File: src/rtl/biquad_coeff_loader_pkg.sv
// Shared types and address-field layout for the biquad coefficient loader.
package biquad_ctrl_pkg;

    typedef enum logic [2:0] {
        S_IDLE,
        S_FETCH,
        S_LATCH,
        S_WRITE,
        S_BACKOFF,
        S_UPDATE,
        S_DONE
    } state_e;

    localparam int STAGE_BIT = 7;
    localparam int IDX_MSB   = 6;
    localparam int IDX_LSB   = 2;
    localparam int BYP_W     = 6;

    function automatic logic [7:0] word_adr(input logic stage, input logic [4:0] idx);
        logic [7:0] a;
        a = '0;
        a[STAGE_BIT] = stage;
        a[IDX_MSB:IDX_LSB] = idx;
        return a;
    endfunction

endpackage

File: src/rtl/biquad_coeff_loader_if.sv
// Wishbone write path from the loader (initiator) to the biquad wrapper (target).
interface biquad_coeff_loader_if;
    // Handshake: the initiator holds cyc/stb/adr/dat stable until it samples
    // ack, err or rty high on a clock edge with stb high (err > rty > ack).
    logic        bq_cyc_o;
    logic        bq_stb_o;
    logic        bq_we_o;
    logic [7:0]  bq_adr_o;
    logic [31:0] bq_dat_o;
    logic [3:0]  bq_sel_o;
    logic        bq_ack_i;
    logic        bq_err_i;
    logic        bq_rty_i;

    modport master (
        output bq_cyc_o, bq_stb_o, bq_we_o, bq_adr_o, bq_dat_o, bq_sel_o,
        input  bq_ack_i, bq_err_i, bq_rty_i
    );

    modport slave (
        input  bq_cyc_o, bq_stb_o, bq_we_o, bq_adr_o, bq_dat_o, bq_sel_o,
        output bq_ack_i, bq_err_i, bq_rty_i
    );
endinterface

File: src/rtl/biquad_wb_write_engine.sv
// Single-word Wishbone write with retry backoff and response timeout.
module biquad_wb_write_engine
    import biquad_ctrl_pkg::*;
#(
    parameter int MAX_RTY = 3,
    parameter int TIMEOUT = 255
) (
    input  logic        clk,
    input  logic        rst,
    input  logic        go,
    input  logic [7:0]  adr,
    input  logic [31:0] dat,
    input  logic        ack,
    input  logic        err,
    input  logic        rty,
    output logic        cyc,
    output logic        stb,
    output logic [7:0]  wb_adr,
    output logic [31:0] wb_dat,
    output logic        ok,
    output logic        fail,
    output logic        retry
);
    localparam int RW = $clog2(MAX_RTY + 2);
    localparam int TW = $clog2(TIMEOUT + 1);

    state_e          state;
    logic [RW-1:0]   rty_cnt;
    logic [TW-1:0]   tmo_cnt;
    logic            in_write;
    logic            rty_left;
    logic            tmo_hit;

    // Responses are resolved combinationally so the caller can move on the same edge.
    always_comb begin
        in_write = (state == S_WRITE);
        rty_left = (rty_cnt < RW'(MAX_RTY));
        tmo_hit  = (tmo_cnt == TW'(TIMEOUT - 1));
        ok       = in_write && !err && !rty && ack;
        retry    = in_write && !err && rty && rty_left;
        fail     = in_write && (err || (rty && !rty_left) || (!rty && !ack && tmo_hit));
    end

    always_ff @(posedge clk) begin
        if (rst) begin
            state   <= S_IDLE;
            cyc     <= 1'b0;
            stb     <= 1'b0;
            wb_adr  <= '0;
            wb_dat  <= '0;
            rty_cnt <= '0;
            tmo_cnt <= '0;
        end else begin
            case (state)
                S_IDLE: if (go) begin
                    state   <= S_WRITE;
                    cyc     <= 1'b1;
                    stb     <= 1'b1;
                    wb_adr  <= adr;
                    wb_dat  <= dat;
                    rty_cnt <= '0;
                    tmo_cnt <= '0;
                end
                S_WRITE: begin
                    if (ok || fail) begin
                        state <= S_IDLE;
                        cyc   <= 1'b0;
                        stb   <= 1'b0;
                        if (ok) rty_cnt <= '0;
                    end else if (retry) begin
                        state   <= S_BACKOFF;
                        cyc     <= 1'b0;
                        stb     <= 1'b0;
                        rty_cnt <= rty_cnt + 1'b1;
                    end else begin
                        tmo_cnt <= tmo_cnt + 1'b1;
                    end
                end
                S_BACKOFF: begin
                    state   <= S_WRITE;
                    cyc     <= 1'b1;
                    stb     <= 1'b1;
                    tmo_cnt <= '0;
                end
                default: state <= S_IDLE;
            endcase
        end
    end

endmodule

File: src/rtl/biquad_coeff_loader.sv
// Sequencer that streams coefficient words from a local table into the two
// biquad stages and then applies bypass masks with a stretched update strobe.
module biquad_coeff_loader
    import biquad_ctrl_pkg::*;
#(
    parameter int NWORDS  = 24,
    parameter int MAX_RTY = 3,
    parameter int TIMEOUT = 255,
    parameter int UPD_LEN = 4
) (
    input  logic               wb_clk_i,
    input  logic               wb_rst_i,
    input  logic               start_i,
    input  logic [1:0]         stage_mask_i,
    input  logic [BYP_W-1:0]   byp0_i,
    input  logic [BYP_W-1:0]   byp1_i,
    output logic               busy_o,
    output logic               done_o,
    output logic               err_o,
    output logic               tbl_rd_o,
    output logic [5:0]         tbl_adr_o,
    input  logic [31:0]        tbl_dat_i,
    biquad_coeff_loader_if.master bq,
    output logic               notch_update_o,
    output logic [BYP_W-1:0]   notch0_byp_o,
    output logic [BYP_W-1:0]   notch1_byp_o,
    output state_e             state_dbg
);
    localparam int UW = $clog2(UPD_LEN + 1);

    state_e            state;
    logic              stage;
    logic [4:0]        idx;
    logic              stage1_sel;
    logic [BYP_W-1:0]  byp0_q;
    logic [BYP_W-1:0]  byp1_q;
    logic [UW-1:0]     upd_cnt;
    logic              eng_go;
    logic [7:0]        eng_adr;
    logic              eng_ok;
    logic              eng_fail;
    logic              eng_retry;
    logic              last_word;

    assign eng_go      = (state == S_LATCH);
    assign eng_adr     = word_adr(stage, idx);
    assign last_word   = (idx == 5'(NWORDS - 1));
    assign state_dbg   = state;
    assign bq.bq_we_o  = bq.bq_cyc_o;
    assign bq.bq_sel_o = 4'hF;

    // Table data arrives during LATCH and is captured by the engine on go.
    biquad_wb_write_engine #(
        .MAX_RTY (MAX_RTY),
        .TIMEOUT (TIMEOUT)
    ) u_engine (
        .clk    (wb_clk_i),
        .rst    (wb_rst_i),
        .go     (eng_go),
        .adr    (eng_adr),
        .dat    (tbl_dat_i),
        .ack    (bq.bq_ack_i),
        .err    (bq.bq_err_i),
        .rty    (bq.bq_rty_i),
        .cyc    (bq.bq_cyc_o),
        .stb    (bq.bq_stb_o),
        .wb_adr (bq.bq_adr_o),
        .wb_dat (bq.bq_dat_o),
        .ok     (eng_ok),
        .fail   (eng_fail),
        .retry  (eng_retry)
    );

    always_ff @(posedge wb_clk_i) begin
        if (wb_rst_i) begin
            state          <= S_IDLE;
            stage          <= 1'b0;
            idx            <= '0;
            stage1_sel     <= 1'b0;
            byp0_q         <= '0;
            byp1_q         <= '0;
            upd_cnt        <= '0;
            busy_o         <= 1'b0;
            done_o         <= 1'b0;
            err_o          <= 1'b0;
            tbl_rd_o       <= 1'b0;
            tbl_adr_o      <= '0;
            notch_update_o <= 1'b0;
            notch0_byp_o   <= '0;
            notch1_byp_o   <= '0;
        end else begin
            case (state)
                S_IDLE: if (start_i) begin
                    stage1_sel <= stage_mask_i[1];
                    byp0_q     <= byp0_i;
                    byp1_q     <= byp1_i;
                    err_o      <= 1'b0;
                    idx        <= '0;
                    busy_o     <= 1'b1;
                    stage      <= ~stage_mask_i[0];
                    if (stage_mask_i == 2'b00) begin
                        state          <= S_UPDATE;
                        notch_update_o <= 1'b1;
                        notch0_byp_o   <= byp0_i;
                        notch1_byp_o   <= byp1_i;
                        upd_cnt        <= '0;
                    end else begin
                        state     <= S_FETCH;
                        tbl_rd_o  <= 1'b1;
                        tbl_adr_o <= {~stage_mask_i[0], 5'd0};
                    end
                end
                S_FETCH: begin
                    tbl_rd_o <= 1'b0;
                    state    <= S_LATCH;
                end
                S_LATCH: state <= S_WRITE;
                S_WRITE, S_BACKOFF: begin
                    if (eng_fail) begin
                        // Abort skips UPDATE so the chain keeps its previous configuration.
                        err_o  <= 1'b1;
                        done_o <= 1'b1;
                        state  <= S_DONE;
                    end else if (eng_retry) begin
                        state <= S_BACKOFF;
                    end else if (eng_ok) begin
                        if (!last_word) begin
                            idx       <= idx + 5'd1;
                            tbl_adr_o <= {stage, idx + 5'd1};
                            tbl_rd_o  <= 1'b1;
                            state     <= S_FETCH;
                        end else if (!stage && stage1_sel) begin
                            stage     <= 1'b1;
                            idx       <= '0;
                            tbl_adr_o <= {1'b1, 5'd0};
                            tbl_rd_o  <= 1'b1;
                            state     <= S_FETCH;
                        end else begin
                            state          <= S_UPDATE;
                            notch_update_o <= 1'b1;
                            notch0_byp_o   <= byp0_q;
                            notch1_byp_o   <= byp1_q;
                            upd_cnt        <= '0;
                        end
                    end else if (state == S_BACKOFF) begin
                        state <= S_WRITE;
                    end
                end
                S_UPDATE: begin
                    if (upd_cnt == UW'(UPD_LEN - 1)) begin
                        notch_update_o <= 1'b0;
                        done_o         <= 1'b1;
                        state          <= S_DONE;
                    end else begin
                        upd_cnt <= upd_cnt + 1'b1;
                    end
                end
                S_DONE: begin
                    done_o <= 1'b0;
                    busy_o <= 1'b0;
                    state  <= S_IDLE;
                end
                default: state <= S_IDLE;
            endcase
        end
    end

endmodule

File: src/flat_wrapper.sv
// flat-port wrapper written by rule: the top's interface ports become plain ports
module biquad_coeff_loader_flat import biquad_ctrl_pkg::*;
#(
    parameter int NWORDS  = 24,
    parameter int MAX_RTY = 3,
    parameter int TIMEOUT = 255,
    parameter int UPD_LEN = 4
)
  (wb_clk_i, wb_rst_i, start_i, stage_mask_i, byp0_i, byp1_i, busy_o, done_o, err_o, tbl_rd_o, tbl_adr_o, tbl_dat_i, notch_update_o, notch0_byp_o, notch1_byp_o, state_dbg, bq_bq_cyc_o, bq_bq_stb_o, bq_bq_we_o, bq_bq_adr_o, bq_bq_dat_o, bq_bq_sel_o, bq_bq_ack_i, bq_bq_err_i, bq_bq_rty_i);
  biquad_coeff_loader_if bq_i ();
  input  logic wb_clk_i;
  input  logic wb_rst_i;
  input  logic start_i;
  input  logic [1:0] stage_mask_i;
  input  logic [BYP_W-1:0] byp0_i;
  input  logic [BYP_W-1:0] byp1_i;
  output logic busy_o;
  output logic done_o;
  output logic err_o;
  output logic tbl_rd_o;
  output logic [5:0] tbl_adr_o;
  input  logic [31:0] tbl_dat_i;
  output logic notch_update_o;
  output logic [BYP_W-1:0] notch0_byp_o;
  output logic [BYP_W-1:0] notch1_byp_o;
  output state_e state_dbg;
  output wire logic [$bits(bq_i.bq_cyc_o)-1:0] bq_bq_cyc_o;
  output wire logic [$bits(bq_i.bq_stb_o)-1:0] bq_bq_stb_o;
  output wire logic [$bits(bq_i.bq_we_o)-1:0] bq_bq_we_o;
  output wire logic [$bits(bq_i.bq_adr_o)-1:0] bq_bq_adr_o;
  output wire logic [$bits(bq_i.bq_dat_o)-1:0] bq_bq_dat_o;
  output wire logic [$bits(bq_i.bq_sel_o)-1:0] bq_bq_sel_o;
  input wire logic [$bits(bq_i.bq_ack_i)-1:0] bq_bq_ack_i;
  input wire logic [$bits(bq_i.bq_err_i)-1:0] bq_bq_err_i;
  input wire logic [$bits(bq_i.bq_rty_i)-1:0] bq_bq_rty_i;
  assign bq_bq_cyc_o = bq_i.bq_cyc_o;
  assign bq_bq_stb_o = bq_i.bq_stb_o;
  assign bq_bq_we_o = bq_i.bq_we_o;
  assign bq_bq_adr_o = bq_i.bq_adr_o;
  assign bq_bq_dat_o = bq_i.bq_dat_o;
  assign bq_bq_sel_o = bq_i.bq_sel_o;
  assign bq_i.bq_ack_i = bq_bq_ack_i;
  assign bq_i.bq_err_i = bq_bq_err_i;
  assign bq_i.bq_rty_i = bq_bq_rty_i;
  biquad_coeff_loader #(.NWORDS(NWORDS), .MAX_RTY(MAX_RTY), .TIMEOUT(TIMEOUT), .UPD_LEN(UPD_LEN)) u_core (.wb_clk_i(wb_clk_i), .wb_rst_i(wb_rst_i), .start_i(start_i), .stage_mask_i(stage_mask_i), .byp0_i(byp0_i), .byp1_i(byp1_i), .busy_o(busy_o), .done_o(done_o), .err_o(err_o), .tbl_rd_o(tbl_rd_o), .tbl_adr_o(tbl_adr_o), .tbl_dat_i(tbl_dat_i), .bq(bq_i), .notch_update_o(notch_update_o), .notch0_byp_o(notch0_byp_o), .notch1_byp_o(notch1_byp_o), .state_dbg(state_dbg));
endmodule
File: config.mk
export PLATFORM = ihp-sg13g2
export DESIGN_NAME = biquad_coeff_loader_flat
export DESIGN_NICKNAME = d
export VERILOG_FILES = /design/src/rtl/biquad_coeff_loader_pkg.sv /design/src/rtl/biquad_coeff_loader_if.sv /design/src/rtl/biquad_wb_write_engine.sv /design/src/rtl/biquad_coeff_loader.sv /design/src/flat_wrapper.sv
export SDC_FILE = /design/constraint.sdc
export NUM_CORES = 1
export LEC_CHECK = 0
export BUFFER_PORTS_ARGS = -buffer_cell sg13g2_buf_4
export CAP_MARGIN = 20
export CELL_PAD_IN_SITES_DETAIL_PLACEMENT = 1
export CELL_PAD_IN_SITES_GLOBAL_PLACEMENT = 1
export CORE_ASPECT_RATIO = 0.5
export CORE_UTILIZATION = 40
export CTS_BUF_LIST = sg13g2_buf_8
export CTS_CLUSTER_DIAMETER = 200
export DETAILED_ROUTE_END_ITERATION = 10
export GPL_ROUTABILITY_DRIVEN = 1
export PLACE_DENSITY = 0.9
export SETUP_SLACK_MARGIN = 0.1
export SLEW_MARGIN = 15
export SYNTH_ARGS = -nofsm -noshare
export SYNTH_HDL_FRONTEND = slang
export SYNTH_HIERARCHICAL = 1
export SYNTH_SLANG_ARGS = --single-unit
File: constraint.sdc
create_clock -name wb_clk_i -period 1.4 [get_ports wb_clk_i]
set_input_delay 0.28 -clock wb_clk_i [delete_from_list [all_inputs] [get_ports wb_clk_i]]
set_output_delay 0.28 -clock wb_clk_i [all_outputs]
set_load 0.005 [all_outputs]
==> impl_metrics.tcl, run 1 <==
set metrics [dict create \
    p_leak_nw 586 \
    rows 28 \
    grt_overflow 0 \
    yosysWarnings 5 \
    r2r-end "u_core/upd_cnt[1]" \
    portBuffers 120 \
    post_dp_cell_area_mm2 0.0124 \
    die_w_um 253 \
    clockBufferDepth 2 \
    status "finished, violations left" \
    num_antenna_cells 0 \
    r2r_slack_ns -0.04 \
    grt.total_usage_pct 8.55 \
    clock.fmax_mhz 694 \
    slew-limit-headroom_pct 86.9 \
    vias 5200 \
    violations "max-fanout violations, negative setup slack" \
    tightest_slew_ns 0.328 \
    synthCells 605 \
    post-route-min-period_ns 1.44 \
    yosysTopAreaCellShare_pct 52.4 \
    hold_path_depth 3 \
    clk_pin_slew_worst_paths_ns 0.04 \
    crit_path_start_kind "flop" \
    hp-start "tbl_dat_i[26]" \
    gp_congestion 0.525 \
    area_growth_syn_to_layout_pct 38.9 \
    p_total_mw 6.74 \
    period_share_pct 103 \
    whs_ns 0.217 \
    crit_arrival_ns 1.55 \
    hp-class "primary input to flop" \
    wire_per_inst_um 26.5 \
    post-dp-hpwl_mm 18.4 \
    die_height_um 144 \
    post-synth-top-count-cell "nand2_1" \
    rsz0062_at_grt "yes" \
    io_pins 125 \
    drv_slew 0 \
    setup_slack_ns -0.0413 \
    insertion_delay_ns 0.23 \
    start_util_pct 41.4 \
    setup.worst_path.end_class "flop" \
    cp_max_fo 3 \
    hold_viol_final 0 \
    grt_pass1_wl_mm 36.9 \
    setup-tns-final_ns -0.209 \
    drv_cap 0 \
    drv_fanout 1 \
    h-tree-depth 4 \
    synth_common_cells "148 x nand2_1, 102 x dfrbpq_1, 94 x a21oi_1" \
    drc 0 \
    ff_latch_area_mm2 0.00501 \
    finalSetupViolCount 8 \
    multi_input_area_mm2 0.00421 \
    numCtsBuffers 17 \
    seq_area_frac_synth_pct 52.4 \
    skew_ns 0.00633 \
    root_buffer "buf_8" \
    synth.area.top_cells "dfrbpq_1 52%, nand2_1 11%, a21oi_1 8.9%, mux2_1 3.0%, o21ai_1 2.7%" \
    synth_area_mm2 0.00954 \
    drt_wl_total_mm 24.5 \
    timing.rr.start "u_core/u_engine/tmo_cnt[4]" \
    synth.avg_cell_area_um2 15.8 \
    yosysTopAreaCell "dfrbpq_1" \
    well_tap_count 0 \
    ys_ff_latch 102 \
    ctsHoldBuffers 0 \
    grt_antenna_before_repair 0 \
    cts_tree "built" \
    cts.sinks 102 \
    power.density_mw_per_mm2 508 \
    critPathRequiredTime_ns 1.51 \
    ant_nets 0 \
    ir_worst_vdd_v 0.00825 \
    core_area_mm2 0.0231 \
    synth_cell_types 35 \
    num-nets-final 970 \
    nFillCells 1618 \
    fin_area_mm2 0.0132 \
    drive_above_1_share_pct 23.9 \
    min_to "u_core/u_engine/wb_dat[26]" \
    yosys_most_used_dff "dfrbpq_1" \
    drt-vias-per-instance 5.62 \
    grt_start_max_net_pins 17 \
    dieArea_mm2 0.0365 \
    r2r_cells 9 \
    finish.utilization_pct 57.4 \
    first_pass_iters 5 \
    drt-initial-drc-count 373 \
    first_global_vias 5281 \
    path_class "flop to flop" \
]
[power breakdown]
part | total [mW] | internal [mW] | switching (mW)
registers | 4.20 | 4.14 | 0.0633
clock network | 1.68 | 0.908 | 0.775
logic | 0.850 | 0.417 | 0.433
total | 6.74 | 5.46 | 1.27
[area by class of cell]
class,count,share of cell area [%]
clock buffers,17,3.03
clock inverters,10,0.411
inverters,14,0.589
multi-input cells,445,31.8
flip-flops and latches,102,37.8
tie cells,108,5.92
repair buffers,230,20.5
[layer usage]
| metal | vias to the layer above | GRT usage [%] | wire length [um] |
|---|---|---|---|
| Metal2 | 2374 | 23.9 | 14100 |
| Metal4 | 7 | 0.179 | 1160 |
| Metal5 | - | 0 | 59 |
| Metal3 | 178 | 11.6 | 9220 |
| Metal1 | 2641 | - | - |
[cell families (layout without fill, tap and decap cells)]
family,count (synthesis),after routing,synth area share (%)
AND/OR/NAND/NOR,284,284,24.5
buffers and inverters,55,271,4.81
multiplexers,19,19,3.67
AO/OA/AOI/OAI,138,138,13.8
XOR/XNOR,4,4,0.609
other,3,108,0.228
flip-flops,102,102,52.4
[placed cells by master (no fill, tap or decap), types with 8 or more instances in the layout]
cell type / synthesis / layout
nand2_1: 148 / 145
buf_4: 1 / 124
tiehi: 2 / 106
dfrbpq_1: 102 / 93
a21oi_1: 94 / 85
buf_1: 24 / 76
o21ai_1: 28 / 28
nor2_1: 33 / 26
buf_2: 12 / 24
buf_8: 3 / 23
inv_1: 14 / 23
nor2b_1: 23 / 20
mux2_1: 16 / 16
nand3_1: 12 / 12
and2_1: 15 / 12
a21oi_2: 0 / 9
nor3_1: 11 / 9
dfrbpq_2: 0 / 9
a221oi_1: 8 / 8
[metrics by stage]
step / setup WS, ns / cells
after global routing: -0.144 / 926
final: -0.0413 / 926
after detailed placement: -0.0658 / 870
after floorplan: 0.101 / 710
after global placement: 0.00121 / 870
after CTS: 0.0123 / 914
[repair_timing]
action | 4_1_cts | 5_1_grt
gates resized for setup | 23 | 31
endpoints found under the setup margin | 71 | 88
setup buffers | 17 | 12
pin swaps | 18 | 17
[how the worst max path moves through the flow]
stage / slack (ns) / start / end / cells past startpoint
6_report: -0.04 / u_core/u_engine/tmo_cnt[4] / u_core/upd_cnt[1] / 9
5_1_grt: -0.14 / u_core/u_engine/tmo_cnt[3] / u_core/state_dbg[0] / 9
4_1_cts: 0.01 / u_core/u_engine/tmo_cnt[1] / u_core/upd_cnt[0] / 9
3_5_place_dp: -0.07 / bq_bq_ack_i / u_core/tbl_rd_o / 8
3_3_place_gp: 0.001 / bq_bq_ack_i / u_core/notch0_byp_o[4] / 8
2_1_floorplan: 0.10 / u_core/u_engine/state[2] / u_core/upd_cnt[0] / 9
[registers in the layout (all words and copies together) (netlist names), 2 cells and up]
| register | cells |
|---|---|
| u_core/tbl_adr_o | 6 |
| u_core/u_engine/wb_dat | 32 |
| u_core/u_engine/tmo_cnt | 8 |
| u_core/notch1_byp_o | 6 |
| u_core/idx | 5 |
| u_core/byp0_q | 6 |
| u_core/u_engine/wb_adr | 8 |
| u_core/state_dbg | 3 |
| u_core/u_engine/rty_cnt | 3 |
| u_core/notch0_byp_o | 6 |
| u_core/byp1_q | 6 |
| u_core/upd_cnt | 3 |
| u_core/u_engine/state | 2 |
[worst max-delay path, cell delays in order (launching register included)]
cell,delay (ns)
dfrbpq_2,0.19
and3_1,0.14
nand4_1,0.18
a21oi_2,0.13
or2_1,0.17
o21ai_1,0.10
a221oi_1,0.14
a221oi_1,0.07
buf_2,0.12
a21oi_2,0.07
Note: power is estimated with default switching activity, not from simulation.
==> run 2, diff against run 1 <==
--- a/config.mk
+++ b/config.mk
@@ -10,11 +10,11 @@
 export CELL_PAD_IN_SITES_DETAIL_PLACEMENT = 1
 export CELL_PAD_IN_SITES_GLOBAL_PLACEMENT = 1
 export CORE_ASPECT_RATIO = 0.5
+export CORE_MARGIN = 35
 export CORE_UTILIZATION = 40
 export CTS_BUF_LIST = sg13g2_buf_8
 export CTS_CLUSTER_DIAMETER = 200
 export DETAILED_ROUTE_END_ITERATION = 10
-export GPL_ROUTABILITY_DRIVEN = 1
 export PLACE_DENSITY = 0.9
 export SETUP_SLACK_MARGIN = 0.1
 export SLEW_MARGIN = 15
@@ -22,3 +22,4 @@
 export SYNTH_HDL_FRONTEND = slang
 export SYNTH_HIERARCHICAL = 1
 export SYNTH_SLANG_ARGS = --single-unit
+export TNS_END_PERCENT = 1
==> run 2 against run 1 <==
The run still ends with max-fanout violations, negative setup slack unresolved. Sequential cell count unchanged. Hold slack got worse by 0.0023 ns. Die area increased by 41%. Critical path depth is 3 higher. Cell count is the same. Setup slack lost 0.041 ns. Global-route usage is 1.8 points lower. Clock skew up 0.00079 ns. First-iteration DRC count is 0.80% higher. Count of clock-buffer cells in the layout did not move. Non-clock buffer count unchanged. Maximum frequency is 2.8% lower. Critical endpoint is now u_core/idx[0]. Largest cell class unchanged.
==> impl_metrics.tcl, run 2 (same netlist as run 1, synthesis figures left out) <==
set metrics [dict create \
    die_w_um 288 \
    p_int_mw 5.46 \
    drt-initial-drc-count 376 \
    post-dp-hpwl_mm 21.1 \
    post_dp_cell_area_mm2 0.0125 \
    cts.sinks 102 \
    period_share_pct 106 \
    drv_fanout 1 \
    fin_area_mm2 0.0132 \
    nFillCells 1604 \
    clk_pin_slew_worst_paths_ns 0.04 \
    drive_above_1_share_pct 22.4 \
    setup.worst_path.end_class "flop" \
    ctsHoldBuffers 0 \
    dp.cells 883 \
    die_height_um 179 \
    first_pass_iters 4 \
    p_leak_nw 590 \
    p_clk_share_pct 25.1 \
    critPathRequiredTime_ns 1.48 \
    hp-class "primary input to flop" \
    slew-limit-headroom_pct 86.9 \
    io_pins 125 \
    finish.utilization_pct 57.4 \
    finalSetupViolCount 13 \
    violations "max-fanout violations, negative setup slack" \
    first_global_vias 5376 \
    crit_family "simple AND/OR/NAND/NOR gates" \
    start_util_pct 41.4 \
    p_total_mw 6.78 \
    gp_congestion 0.525 \
    insertion_delay_ns 0.24 \
    seq_power_share_pct 61.9 \
    cpPeakStageDelay_ns 0.19 \
    ir_worst_vdd_v 0.0108 \
    wl_metal3_mm 9.82 \
    h-tree-depth 4 \
    root_buffer "buf_8" \
    place_ws_ns -0.0283 \
    core_area_mm2 0.0231 \
    whs_ns 0.215 \
    crit_path_top_delay_cell "dfrbpq_2" \
    portBuffers 120 \
    routed-wl-metal4_mm 1.44 \
    num_antenna_cells 0 \
    drc 0 \
    drt-vias-per-instance 5.70 \
    grt_start_max_net_pins 17 \
    grt_overflow 0 \
    num-nets-final 970 \
    path_class "flop to flop" \
    grt_pass1_wl_mm 40.3 \
    tightest_slew_ns 0.327 \
    drv_cap 0 \
    cp_max_fo 4 \
    drv_slew 0 \
    p_switching_mw 1.32 \
    clock.fmax_mhz 674 \
    numCtsBuffers 17 \
    dieArea_mm2 0.0517 \
    comb_power_share_pct 13.0 \
    rsz0062_at_grt "yes" \
    power.density_mw_per_mm2 512 \
    mostFrequentLayoutCell "nand2_1" \
    well_tap_count 0 \
    cp_num_buf_inv 3 \
    path_cells "nand2b_2 -> or2_2 -> nor2_1 -> and2_2 -> or2_1 -> buf_2 -> nor2_2 -> buf_2 -> buf_2 -> a21oi_2 -> nor2_2 -> o21ai_1" \
    crit_arrival_ns 1.56 \
    crit_path_start_kind "flop" \
    fin_cells 926 \
    drt_wl_total_mm 27.7 \
    drt-metal2-wl_mm 16.4 \
    largest_reg_flops 32 \
    p_sw_share_pct 19.4 \
    layout.cells.most_common_list "146 x nand2_1, 124 x buf_4, 106 x tiehi" \
    worst_path_most_repeated_cell "buf_2" \
    ant_nets 0 \
    grt.total_usage_pct 6.76 \
    setup_slack_ns -0.0826 \
    setup-tns-final_ns -0.507 \
    largestRegisters "u_core/u_engine/wb_dat (32), u_core/u_engine/tmo_cnt (8), u_core/u_engine/wb_adr (8)" \
    cts_tree "built" \
    rows 28 \
    status "finished, violations left" \
    skew_ns 0.00712 \
    wire_per_inst_um 29.9 \
    vias 5276 \
    area_growth_syn_to_layout_pct 38.8 \
    grt_antenna_before_repair 0 \
    clockBufferDepth 2 \
    hold_viol_final 0 \
    regMostFlops "u_core/u_engine/wb_dat" \
    post-route-min-period_ns 1.48 \
]
-- run 2: cell types whose count changed in the layout (fill, tap and decap cells not counted), moves of 2 or more --
cell / change
a21oi_1: +5
a21oi_2: -5
buf_2: -2
buf_8: +2
dfrbpq_1: +5
dfrbpq_2: -5
nor2_1: +3
nor2_2: -3
-- run 2: cell type report --
type,instances,area (um2),share of cell area [%]
tie,108,784,5.92
multi-input combinational,445,4180,31.6
sequential,102,5000,37.8
timing repair buffer,230,2740,20.7
inverter,14,78.0,0.589
clock inverter,10,54.4,0.411
clock buffer,17,401,3.03
-- run 2: final timing paths --
kind	endpoint	cells past startpoint	start	slack, ns
worst min-delay path	u_core/byp1_q[5]	3	byp1_i[5]	0.21
worst min register to register	u_core/upd_cnt[2]	2	u_core/upd_cnt[2]	0.30
worst max-delay path	u_core/idx[0]	12	u_core/u_engine/state[2]	-0.08
worst max register to register	u_core/idx[0]	12	u_core/u_engine/state[2]	-0.08
-- run 2: timing repair --
item / 4_1_cts / 5_1_grt
endpoints found under the setup margin: 63 / 90
hold endpoints to repair: 0 / 0
cloned: 0 / 0
setup buffers: 12 / 4
resized for setup: 17 / 26
pin swaps: 14 / 10
-- run 2: power groups by stage --
stage	registers, mW	logic (mW)	clock network, mW
6_report	4.20	0.879	1.70
5_1_grt	4.21	0.962	1.85
4_1_cts	4.20	0.845	1.73
3_5_place_dp	4.24	0.811	0
3_3_place_gp	4.23	0.781	0
2_1_floorplan	4.22	0.398	0
-- run 2: worst reg2reg max path, delay by kind of cell, from the launching register on --
family	cells	stage delay [ns]
compound gates	2	0.23
buf+inv	3	0.23
flops	1	0.19
simple gates	7	0.66
-- run 2: layer usage --
metal   track usage [%]  share of wire (%)  up-vias
Metal5                0               0.22        -
Metal1                -                  -     2645
Metal4            0.210                5.2        9
Metal3             8.83                 35      203
Metal2             19.3                 59     2419
==> run 3, diff against run 2 <==
--- a/config.mk
+++ b/config.mk
@@ -15,6 +15,7 @@
 export CTS_BUF_LIST = sg13g2_buf_8
 export CTS_CLUSTER_DIAMETER = 200
 export DETAILED_ROUTE_END_ITERATION = 10
+export GPL_TIMING_DRIVEN = 0
 export PLACE_DENSITY = 0.9
 export SETUP_SLACK_MARGIN = 0.1
 export SLEW_MARGIN = 15
==> run 3 against run 2 <==
Count of clock-buffer cells in the layout stayed put. The flow still finishes with violations (max-fanout violations, negative setup slack). Utilization is 3.3 points higher. Sequential power hardly changed. Via count is 0.23% higher.
==> impl_metrics.tcl, run 3 (same netlist as run 1, synthesis figures left out) <==
set metrics [dict create \
    status "finished, violations left" \
    violations "max-fanout violations, negative setup slack" \
    drt_wl_total_mm 28.7 \
    io_pins 125 \
    h-tree-depth 4 \
    vias 5288 \
    place_ws_ns -0.556 \
    grt_pass1_wl_mm 40.9 \
    clockBufferDepth 2 \
    tightest_slew_ns 0.366 \
    hold_viol_final 0 \
    largestRegisters "u_core/u_engine/wb_dat (32), u_core/u_engine/tmo_cnt (8), u_core/u_engine/wb_adr (8)" \
    insertion_delay_ns 0.23 \
    drt-vias-per-instance 5.73 \
    wire_per_inst_um 31.0 \
    drv_slew 0 \
    num-nets-final 967 \
    core_area_mm2 0.0231 \
    crit_path_start_kind "flop" \
    grt_overflow 0 \
    cts_tree "built" \
    nFillCells 1539 \
    regMostFlops "u_core/u_engine/wb_dat" \
    start_util_pct 41.4 \
    slew-limit-headroom_pct 85.4 \
    p_leak_nw 565 \
    wl_metal3_mm 10.1 \
    mostFrequentLayoutCell "buf_4" \
    crit_arrival_ns 1.72 \
    die_height_um 179 \
    ant_nets 0 \
    cts.sinks 102 \
    ff_latch_area_mm2 0.00501 \
    skew_ns 0.00530 \
    drc 0 \
    critPathRequiredTime_ns 1.51 \
    setup.worst_path.end_class "flop" \
    grt_antenna_before_repair 0 \
    post_dp_cell_area_mm2 0.0123 \
    hp-class "primary input to flop" \
    portBuffers 120 \
    drive_above_1_share_pct 31.0 \
    worst_path_most_repeated_cell "buf_1" \
    path_cells "buf_2 -> buf_8 -> nor2b_2 -> buf_1 -> buf_1 -> buf_1 -> buf_1 -> buf_1 -> buf_2 -> buf_1 -> buf_1 -> buf_1 -> buf_1 -> buf_1 -> nand3_1 -> buf_4 -> nand3_1 -> a21oi_2" \
    clk_pin_slew_worst_paths_ns 0.03 \
    fin_cells 923 \
    num_antenna_cells 0 \
    cp_num_buf_inv 14 \
    area_growth_syn_to_layout_pct 46.7 \
    root_buffer "buf_8" \
    layout.cells.most_common_list "130 x buf_4, 120 x nand2_1, 106 x tiehi" \
    first_global_vias 5396 \
    drt-metal2-wl_mm 17.3 \
    rsz0062_at_grt "yes" \
    crit_family "buffers and inverters" \
    setup_slack_ns -0.206 \
    dieArea_mm2 0.0517 \
    die_w_um 288 \
    ir_worst_vdd_v 0.00942 \
    drv_fanout 1 \
    routed-wl-metal4_mm 1.26 \
    post-route-min-period_ns 1.61 \
    dp.cells 862 \
    drv_cap 0 \
    post-dp-hpwl_mm 21.0 \
    largest_reg_flops 32 \
    first_pass_iters 4 \
    period_share_pct 115 \
    grt.total_usage_pct 6.83 \
    fin_area_mm2 0.0140 \
    power.density_mw_per_mm2 499 \
    clock.fmax_mhz 623 \
    well_tap_count 0 \
    multi_input_area_mm2 0.00439 \
    cp_max_fo 3 \
    drt-initial-drc-count 332 \
    crit_path_top_delay_cell "dfrbpq_1" \
    rows 28 \
    path_class "flop to flop" \
    finalSetupViolCount 28 \
    numCtsBuffers 17 \
    cpPeakStageDelay_ns 0.17 \
    grt_start_max_net_pins 17 \
    gp_congestion 0.522 \
]
run 3: worst register-to-register path, stage delays in order, from the launching register on:
cell and delay, ns:
dfrbpq_1 0.17, buf_2 0.08, buf_8 0.08, nor2b_2 0.06, buf_1 0.08, buf_1 0.07, buf_1 0.07, buf_1 0.07
buf_1 0.07, buf_2 0.07, buf_1 0.07, buf_1 0.06, buf_1 0.06, buf_1 0.07, buf_1 0.07, nand3_1 0.10
buf_4 0.11, nand3_1 0.06, a21oi_2 0.07
run 3: per-layer routing:
layer,GRT usage (%),share of wire (%),vias to the layer above
Metal1,-,-,2638
Metal2,19.3,60,2475
Metal3,9.06,35,175
Metal4,0.244,4.4,0
Metal5,0,0,-
run 3: timing repair:
| item | in CTS | in global routing |
|---|---|---|
| setup endpoints to repair | 101 | 98 |
| setup buffers | 33 | 1 |
| pin swaps | 22 | 37 |
| hold buffers | 0 | 0 |
| cloned | 0 | 0 |
| gates resized for setup | 75 | 97 |
run 3: power by group:
group | total, mW | internal (mW) | switching, mW
combinational | 1.08 | 0.573 | 0.508
sequential | 4.20 | 4.14 | 0.0604
clock | 1.69 | 0.908 | 0.786
total | 6.97 | 5.62 | 1.35
run 3: metrics by stage:
stage	TNS, ns	utilization (%)	total power, mW	hold WS [ns]
2_1_floorplan	0	-	4.62	0.246
3_3_place_gp	-3.92	52.3	4.98	0.258
3_5_place_dp	-26.32	53.3	5.04	0.289
4_1_cts	-0.977	57.7	6.81	0.199
5_1_grt	-5.31	60.7	7.21	0.187
6_report	-2.28	60.7	6.97	0.210
run 3: area by class of cell:
cell class | instances | share of cell area (%)
plain buffers | 41 | 3.83
clock buffers | 17 | 2.87
clock inverters | 10 | 0.389
inverters | 14 | 0.558
multi-input cells | 445 | 31.4
flip-flops and latches | 102 | 35.8
tie cells | 108 | 5.60
repair buffers | 186 | 19.5
run 3: path summary, 6_finish.rpt:
kind | from | to | cells after the start | slack (ns)
worst min register to register | u_core/u_engine/wb_adr[1] | u_core/u_engine/wb_adr[1] | 2 | 0.30
worst min-delay path | tbl_dat_i[3] | u_core/u_engine/wb_dat[3] | 3 | 0.21
worst max-delay path | u_core/u_engine/tmo_cnt[0] | u_core/u_engine/tmo_cnt[0] | 18 | -0.21
worst max register to register | u_core/u_engine/tmo_cnt[0] | u_core/u_engine/tmo_cnt[0] | 18 | -0.21
